File: config.mk
export PLATFORM = asap7
export DESIGN_NAME = seg7_scan_decoder_flat
export DESIGN_NICKNAME = d
export VERILOG_FILES = /design/src/rtl/seg7_scan_decoder_if.sv /design/src/rtl/seg7_scan_decoder.sv /design/src/flat_wrapper.sv
export SDC_FILE = /design/constraint.sdc
export NUM_CORES = 1
export LEC_CHECK = 0
export ABC_AREA = 1
export BUFFER_PORTS_ARGS = -buffer_cell BUFx2_ASAP7_75t_R
export CAP_MARGIN = 20
export CORE_AREA = 3 3 13.3 13.5
export CORNER = WC
export DETAILED_ROUTE_END_ITERATION = 8
export DIE_AREA = 0 0 16.3 16.5
export PLACE_DENSITY_LB_ADDON = 0.12
export SETUP_SLACK_MARGIN = 15.0
export SLEW_MARGIN = 30
export SYNTH_ARGS = -nofsm -noshare
export SYNTH_HDL_FRONTEND = slang
export SYNTH_SLANG_ARGS = --single-unit
File: constraint.sdc
# times in ps, capacitances in fF
create_clock -name clk -period 880 [get_ports clk]
set_input_delay 44 -clock clk [delete_from_list [all_inputs] [get_ports clk]]
set_output_delay 44 -clock clk [all_outputs]
set_load 2 [all_outputs]
File: src/rtl/seg7_scan_decoder_if.sv
// Bus between a multiplexed active-low 7-segment driver and the scan decoder
// that reads it back; the decoder side also returns the recovered digits.
interface seg7_scan_decoder_if #(
   parameter int NUM_DIGITS = 4
);
   logic [6:0]              seg_n;
   logic [NUM_DIGITS-1:0]   dig_n;
   logic [4*NUM_DIGITS-1:0] value;
   logic [NUM_DIGITS-1:0]   digit_err;
   logic                    frame_valid;

   modport master (
      output seg_n, dig_n,
      input  value, digit_err, frame_valid
   );

   modport slave (
      input  seg_n, dig_n,
      output value, digit_err, frame_valid
   );
endinterface

File: src/rtl/seg7_scan_decoder.sv
// Recovers hex nibbles from a multiplexed active-low 7-segment bus, accepting a
// pattern only once it has been stable long enough to rule out scan ghosts.
module seg7_scan_decoder #(
   parameter int NUM_DIGITS    = 4,
   parameter int STABLE_CYCLES = 4
) (
   input  logic               clk,
   input  logic               rst,
   seg7_scan_decoder_if.slave bus
);
   localparam logic [7:0] LAST = 8'(STABLE_CYCLES - 1);

   logic [6:0]              r_seg;
   logic [NUM_DIGITS-1:0]   r_dig;
   logic [7:0]              cnt;
   logic                    armed;
   logic [NUM_DIGITS-1:0]   seen;
   logic [4*NUM_DIGITS-1:0] value;
   logic [NUM_DIGITS-1:0]   digit_err;
   logic                    frame_valid;

   logic                    same;
   logic                    one_sel;
   logic                    capture;
   logic [NUM_DIGITS-1:0]   sel;
   logic [NUM_DIGITS-1:0]   seen_next;
   logic [7:0]              zeros;
   logic [4:0]              dec;

   // {valid, nibble}; valid clear means the pattern is not a hex glyph
   function automatic logic [4:0] decode(input logic [6:0] s);
      case (s)
         7'h40:   decode = {1'b1, 4'h0};
         7'h79:   decode = {1'b1, 4'h1};
         7'h24:   decode = {1'b1, 4'h2};
         7'h30:   decode = {1'b1, 4'h3};
         7'h19:   decode = {1'b1, 4'h4};
         7'h12:   decode = {1'b1, 4'h5};
         7'h02:   decode = {1'b1, 4'h6};
         7'h78:   decode = {1'b1, 4'h7};
         7'h00:   decode = {1'b1, 4'h8};
         7'h18:   decode = {1'b1, 4'h9};
         7'h08:   decode = {1'b1, 4'hA};
         7'h03:   decode = {1'b1, 4'hB};
         7'h46:   decode = {1'b1, 4'hC};
         7'h21:   decode = {1'b1, 4'hD};
         7'h06:   decode = {1'b1, 4'hE};
         7'h0E:   decode = {1'b1, 4'hF};
         default: decode = 5'b0_0000;
      endcase
   endfunction

   always_comb begin
      zeros = 8'd0;
      for (int i = 0; i < NUM_DIGITS; i++) begin
         if (!r_dig[i]) zeros = zeros + 8'd1;
      end
      sel       = ~r_dig;
      one_sel   = (zeros == 8'd1);
      same      = ({bus.seg_n, bus.dig_n} == {r_seg, r_dig});
      capture   = same && (cnt == LAST) && armed && one_sel;
      dec       = decode(r_seg);
      seen_next = seen | sel;
   end

   // Sample, stability count, capture and frame tracking all settle on one edge
   always_ff @(posedge clk) begin
      if (rst) begin
         r_seg       <= '0;
         r_dig       <= '0;
         cnt         <= '0;
         armed       <= 1'b1;
         seen        <= '0;
         value       <= '0;
         digit_err   <= '0;
         frame_valid <= 1'b0;
      end else begin
         r_seg       <= bus.seg_n;
         r_dig       <= bus.dig_n;
         frame_valid <= 1'b0;
         if (!same) begin
            cnt   <= '0;
            armed <= 1'b1;
         end else if (cnt != LAST) begin
            cnt <= cnt + 8'd1;
         end
         if (capture) begin
            armed <= 1'b0;
            for (int i = 0; i < NUM_DIGITS; i++) begin
               if (sel[i]) begin
                  if (dec[4]) value[4*i +: 4] <= dec[3:0];
                  digit_err[i] <= ~dec[4];
               end
            end
            if (&seen_next) begin
               frame_valid <= 1'b1;
               seen        <= '0;
            end else begin
               seen <= seen_next;
            end
         end
      end
   end

   assign bus.value       = value;
   assign bus.digit_err   = digit_err;
   assign bus.frame_valid = frame_valid;
endmodule
File: src/flat_wrapper.sv
// flat-port wrapper written by rule: the top's interface ports become plain ports
module seg7_scan_decoder_flat 
#(
   parameter int NUM_DIGITS    = 4,
   parameter int STABLE_CYCLES = 4
)
  (clk, rst, bus_seg_n, bus_dig_n, bus_value, bus_digit_err, bus_frame_valid);
  seg7_scan_decoder_if #(.NUM_DIGITS(NUM_DIGITS)) bus_i ();
  input  logic clk;
  input  logic rst;
  input wire logic [$bits(bus_i.seg_n)-1:0] bus_seg_n;
  input wire logic [$bits(bus_i.dig_n)-1:0] bus_dig_n;
  output wire logic [$bits(bus_i.value)-1:0] bus_value;
  output wire logic [$bits(bus_i.digit_err)-1:0] bus_digit_err;
  output wire logic [$bits(bus_i.frame_valid)-1:0] bus_frame_valid;
  assign bus_i.seg_n = bus_seg_n;
  assign bus_i.dig_n = bus_dig_n;
  assign bus_value = bus_i.value;
  assign bus_digit_err = bus_i.digit_err;
  assign bus_frame_valid = bus_i.frame_valid;
  seg7_scan_decoder #(.NUM_DIGITS(NUM_DIGITS), .STABLE_CYCLES(STABLE_CYCLES)) u_core (.clk(clk), .rst(rst), .bus(bus_i));
endmodule
==> flow_summary_export.csv, run 1 <==
group,metric,value,unit
floorplanning,start_util,43.2,%
finish,fill_cells,566,
worst_setup_path,reg2regPathDepth,11,
grt,grt_pass1_vias,2510,
clock_network,cts_root_buf,"BUFx2",
timing,period_share,62.0,%
worst_setup_path,cp-start-kind,"flip-flop",
synth,ys_warn_count,1,
synth,syn_avg_cell_area,0.129,um2
synth,syn-num-nets,364,
synth,synth_compound_area_share,12.4,%
worst_setup_path,worstSetupPathType,"reg -> reg",
route,vias,2635,
synth,syn-cell-area,45.4,um2
synth,synth.top_cells.by_area,"DFFHQNx1 (29%), NOR2x1 (9.0%), NAND3x1 (8.8%), NAND2x1 (8.1%), OAI21x1 (6.2%)",
floorplanning,num_rows,38,
finish,drive_gt1_share,33.1,%
timing,whs,12.3,ps
synth,synth_comb_area_leader,"simple AND/OR/NAND/NOR gates",
clock_network,cts_buffer_depth,2,
status,status,"finished clean",
floorplanning,die_area,269,um2
floorplanning,pin_count,34,
timing,tns,0,ps
finish,mostFrequentLayoutCells,"BUFx2 (51), NOR2x1 (47), DFFHQNx1 (45)",
clock_network,h-tree-depth,2,
clock_network,cts_sinks,45,
timing,fin_skew,8.20,ps
timing,finalMaxSlewViolations,0,
clock_network,clk_pin_slew,62,ps
pwr,power_density,2000,nW/um2
synth,synth_cells,351,
finish,nets,402,
synth,ys_seq_area_share,28.9,%
grt,grt_max_degree,18,
worst_setup_path,rrSetupSlack,335,ps
timing,max_slew_margin,48.1,%
clock_network,cts_tree,"built",
synth,netlist.area_leader.share,28.9,%
worst_setup_path,worstReg2RegEnd,"u_core.bus.value[8]",
synth,synth_fa_ha_area_share,0,%
worst_setup_path,path_cells,"NAND2x2, NOR2x1, OAI21x1, NAND2x1, NOR2x1, NAND2x1, BUFx3, BUFx6f, BUFx6f, NAND3x1, AOI21x1",
synth,synth_cell_types,38,
placement,post-place-cells,447,
timing,hold_viol,0,
worst_setup_path,critPathCaptureType,"flip-flop",
finish,final_area,49.8,um2
worst_setup_path,slowest_delay,155,ps
timing,min_period,545,ps
synth,synth_xor_area_share,6.71,%
placement,hpwl,637,um
finish,fin_cells,466,
synth,ys_ff_latch,45,
route,wire_per_inst,1.62,um
grt,grt_first_pass_wirelength,1230,um
route,ant_nets,0,
route,drc,0,
worst_setup_path,crit_fanout,8,
worst_hold_path,min_path_cells,3,
placement,port_buffers,33,
worst_hold_path,min_from,"bus_dig_n[3]",
worst_setup_path,arrival,604,ps
finish,num_antenna_cells,0,
clock_network,cts-resized-gates,0,
floorplanning,die_h,16.5,um
worst_hold_path,holdPathEnd,"u_core.r_dig[3]",
timing,tightest_slew,166,ps
worst_hold_path,hp-class,"in -> reg",
timing,rsz0062_at_grt,"no",
grt,grtUsageTotal,3.53,%
pwr,p_leak,578,nW
worst_setup_path,slowest_stage,"DFFHQNx1",
route,first_pass_iters,2,
synth,synth_top_area_cell,"DFFHQNx1",
grt,gr-total-overflow,0,
route,drt_iter0_drc,34,
timing,setup_viol,0,
clock_network,postCtsSetupBuffers,0,
finish,area_delta_synth_final,9.53,%
synth,synth_simple_gate_area_share,41.0,%
worst_setup_path,r2r_start,"u_core.r_seg[3]",
clock_network,insertion_delay,82,ps
pwr,peakVddDrop,1.26,mV
route,finalWirelength,754,um
placement,post_dp_cell_area,48.0,um2
finish,final_common_cell,"BUFx2",
run,drv_cap,0,
worst_setup_path,cp_data_required_time,939,ps
clock_network,cts_buffers,5,
timing,fmax,1.83,GHz
floorplanning,coreArea,105,um2
floorplanning,die_w,16.3,um
route,via_per_inst,5.65,
placement,gp_congestion,0.531,
-- cells by family (layout without fill, tap and decap cells) --
logic type      after synthesis  in the layout
compound gates               48             48
xor+xnor                     19             19
buf+inv                      67            106
flops                        45             45
simple gates                172            172
-- flip-flops by register name (all words and copies together), names as in the netlist --
name and flops:
u_core.bus.frame_valid 1, u_core.r_dig 4, u_core.seen 4, u_core.r_seg 7, u_core.bus.digit_err 4, u_core.armed 1
u_core.cnt 8, u_core.bus.value 16
-- layout make-up --
class | count | area [um2] | area share [%]
multi-input combinational | 239 | 27.4 | 55.0
sequential | 45 | 13.1 | 26.4
timing repair buffer | 47 | 3.59 | 7.21
inverter | 51 | 2.55 | 5.13
clock buffer | 8 | 0.948 | 1.90
tap | 76 | 2.22 | 4.45
-- report_power, final --
| group | total (mW) | internal, mW | switching (mW) |
|---|---|---|---|
| sequential | 0.0497 | 0.0477 | 0.00190 |
| clock | 0.0300 | 0.0152 | 0.0148 |
| combinational | 0.0199 | 0.00805 | 0.0114 |
-- per-layer routing --
metal | track usage (%) | wire length [um] | vias up
M4 | 1.72 | 63 | 17
M2 | 7.95 | 334 | 1380
M7 | 0 | 0 | -
M6 | 0 | 0 | 0
M3 | 6.88 | 344 | 78
M5 | 0.538 | 11 | 0
M1 | - | - | 1160
-- cell usage after synthesis (all sizes together) --
library cell  instances
OAI21                24
OR3                   1
AND3                  8
OAI22                 2
NOR2                 48
OA21                  1
BUF                  16
NAND3                26
AOI221                1
AOI22                 2
XOR2                 12
NAND2                52
INV                  51
DFFHQN               45
NOR3                  8
AND2                 27
AO21                  5
XNOR2                 7
AND4                  2
AOI21                13
-- critical path: cells and delay by family, from the launching register on --
kind / cells / cell delay [ps]
simple gates: 6 / 208
flops: 1 / 155
buf+inv: 3 / 107
compound gates: 2 / 51
-- how the worst max path moves through the flow --
stage               startpoint                    to  slack [ps]
3_3_place_gp   u_core.r_seg[3]   u_core.bus.value[5]         345
2_1_floorplan  u_core.r_seg[1]   u_core.bus.value[3]         450
5_1_grt        u_core.r_seg[3]  u_core.bus.value[12]         313
4_1_cts        u_core.r_seg[3]  u_core.bus.value[13]         335
3_5_place_dp   u_core.r_seg[3]  u_core.bus.value[12]         344
6_report       u_core.r_seg[3]   u_core.bus.value[8]         335
-- per-stage QoR --
stage / power (mW) / util [%] / setup slack [ps]
2_1_floorplan: 0.0704 / - / 450
3_3_place_gp: 0.0698 / 45.2 / 345
3_5_place_dp: 0.0711 / 45.6 / 344
4_1_cts: 0.101 / 47.3 / 335
5_1_grt: 0.103 / 47.3 / 313
6_report: 0.0995 / 47.3 / 335
-- timing repair --
item                                   4_1_cts  5_1_grt
endpoints found under the hold margin       11        0
setup endpoints to repair                    0        0
hold buffers                                11        0
Note: power is estimated with default switching activity, not from simulation.
==> inputs of run 2 (changes only) <==
==> constraint.sdc (replaced) <==
# times in ps, capacitances in fF
create_clock -name clk -period 499 [get_ports clk]
set_input_delay 24.95 -clock clk [delete_from_list [all_inputs] [get_ports clk]]
set_output_delay 24.95 -clock clk [all_outputs]
set_load 2 [all_outputs]
==> flow_summary_export.csv, run 2 (synthesis results as in run 1) <==
group,metric,value,unit
status,status,"finished clean",
timing,period_share,93.5,%
timing,fin_ws,32.6,ps
timing,rsz0062_at_grt,"no",
floorplanning,coreArea,105,um2
worst_setup_path,slowest_delay,135,ps
route,via_per_inst,5.60,
placement,post-place-cells,454,
grt,gr-total-overflow,0,
worst_setup_path,crit_fanout,9,
finish,utilization,49.0,%
worst_hold_path,hp-class,"in -> reg",
timing,fmax,2.14,GHz
timing,max_slew_margin,57.5,%
grt,grtUsageTotal,3.47,%
timing,hold_viol,0,
pwr,power_density,3440,nW/um2
finish,final_common_cell,"BUFx2",
pwr,peakVddDrop,1.65,mV
clock_network,cts_buffer_depth,2,
finish,regMostFlops,"u_core.bus.value",
floorplanning,pin_count,34,
route,drt-m2-wl,340,um
worst_setup_path,rrSetupSlack,33,ps
grt,grt_pass1_vias,2517,
finish,area_delta_synth_final,13.6,%
finish,drive_gt1_share,38.1,%
worst_setup_path,cp_data_required_time,558,ps
placement,port_buffers,33,
timing,finalMaxSlewViolations,0,
clock_network,cts_root_buf,"BUFx2",
finish,final_area,51.6,um2
clock_network,cts_sinks,45,
floorplanning,die_area,269,um2
clock_network,clk_pin_slew,65,ps
pwr,p_leak,607,nW
worst_setup_path,cp-start-kind,"flip-flop",
pwr,power,0.178,mW
finish,nets,425,
route,vias,2731,
clock_network,h-tree-depth,2,
route,ant_nets,0,
worst_setup_path,critPathCaptureType,"flip-flop",
clock_network,cts_tree,"built",
worst_setup_path,path_cells,"NAND2x2, NOR2x1, NAND2x1, NAND2x1, NOR2x1, NAND2x1, NOR2x2, BUFx6f, OAI21x1, OAI21x1",
timing,whs,15.5,ps
timing,setup_viol,0,
finish,reg.largest.list,"u_core.bus.value: 16 flops, u_core.cnt: 8 flops, u_core.r_seg: 7 flops",
grt,grt_max_degree,17,
finish,fin_cells,488,
floorplanning,start_util,43.2,%
route,finalWirelength,753,um
placement,hpwl,642,um
finish,mostFrequentLayoutCells,"BUFx2 (69), NOR2x1 (46), NAND2x1 (42)",
run,drv_cap,0,
floorplanning,die_w,16.3,um
finish,largest_reg_flops,16,
clock_network,cts_buffers,5,
route,drc,0,
timing,min_period,466,ps
floorplanning,die_h,16.5,um
route,drt_iter0_drc,23,
route,m3WireLength,342,um
timing,tns,0,ps
route,dr_wl_m4,61,um
worst_setup_path,worstSetupPathType,"reg -> reg",
clock_network,insertion_delay,82,ps
route,wire_per_inst,1.54,um
worst_setup_path,slowest_stage,"DFFHQNx2",
timing,fin_skew,8.20,ps
floorplanning,num_rows,38,
route,first_pass_iters,2,
worst_setup_path,cp_common_cell,"NAND2x1",
worst_setup_path,arrival,526,ps
timing,tightest_slew,136,ps
grt,grt_first_pass_wirelength,1220,um
placement,post_dp_cell_area,48.5,um2
placement,gp_congestion,0.523,
finish,num_antenna_cells,0,
placement,pre_cts_ws,25.0,ps
-- run 2: final cells by class --
type,count,area [um2]
well taps,76,2.22
repair buffers,70,5.34
multi-input cells,239,27.4
clock buffers,7,0.919
inverters,51,2.54
flip-flops and latches,45,13.2
fillers,574,53.6
-- run 2: critical path: cells and delay by family, from the launching register on --
| kind | cells | cell delay [ps] |
|---|---|---|
| simple gates | 7 | 222 |
| buf+inv | 1 | 36 |
| flops | 1 | 135 |
| compound gates | 2 | 47 |
-- run 2: metal layers --
layer	track usage, %	part of all wire (%)
M4	1.70	8.1
M6	0	0
M3	6.45	45
M7	0	0
M5	0.493	1.2
M2	8.20	45
-- run 2: repair_timing --
action                     4_1_cts  5_1_grt
hold endpoints to repair        23        0
gates resized for setup          0        8
setup endpoints to repair        0       20
setup buffers                    0        4
hold buffers                    23        0
-- run 2: worst paths after layout --
path,start,endpoint,cells past startpoint
setup reg to reg,u_core.r_seg[3],u_core.bus.value[2],10
hold reg to reg,u_core.bus.value[6],u_core.bus.value[6],1
hold / removal,rst,u_core.bus.value[3],3
setup / recovery,u_core.r_seg[3],u_core.bus.value[2],10
-- run 2: where the power goes --
part           switching [mW]  internal [mW]  leakage, nW
clock network          0.0265         0.0266         16.5
logic                  0.0213         0.0159          470
registers             0.00258         0.0843          121
total                  0.0504          0.127          607
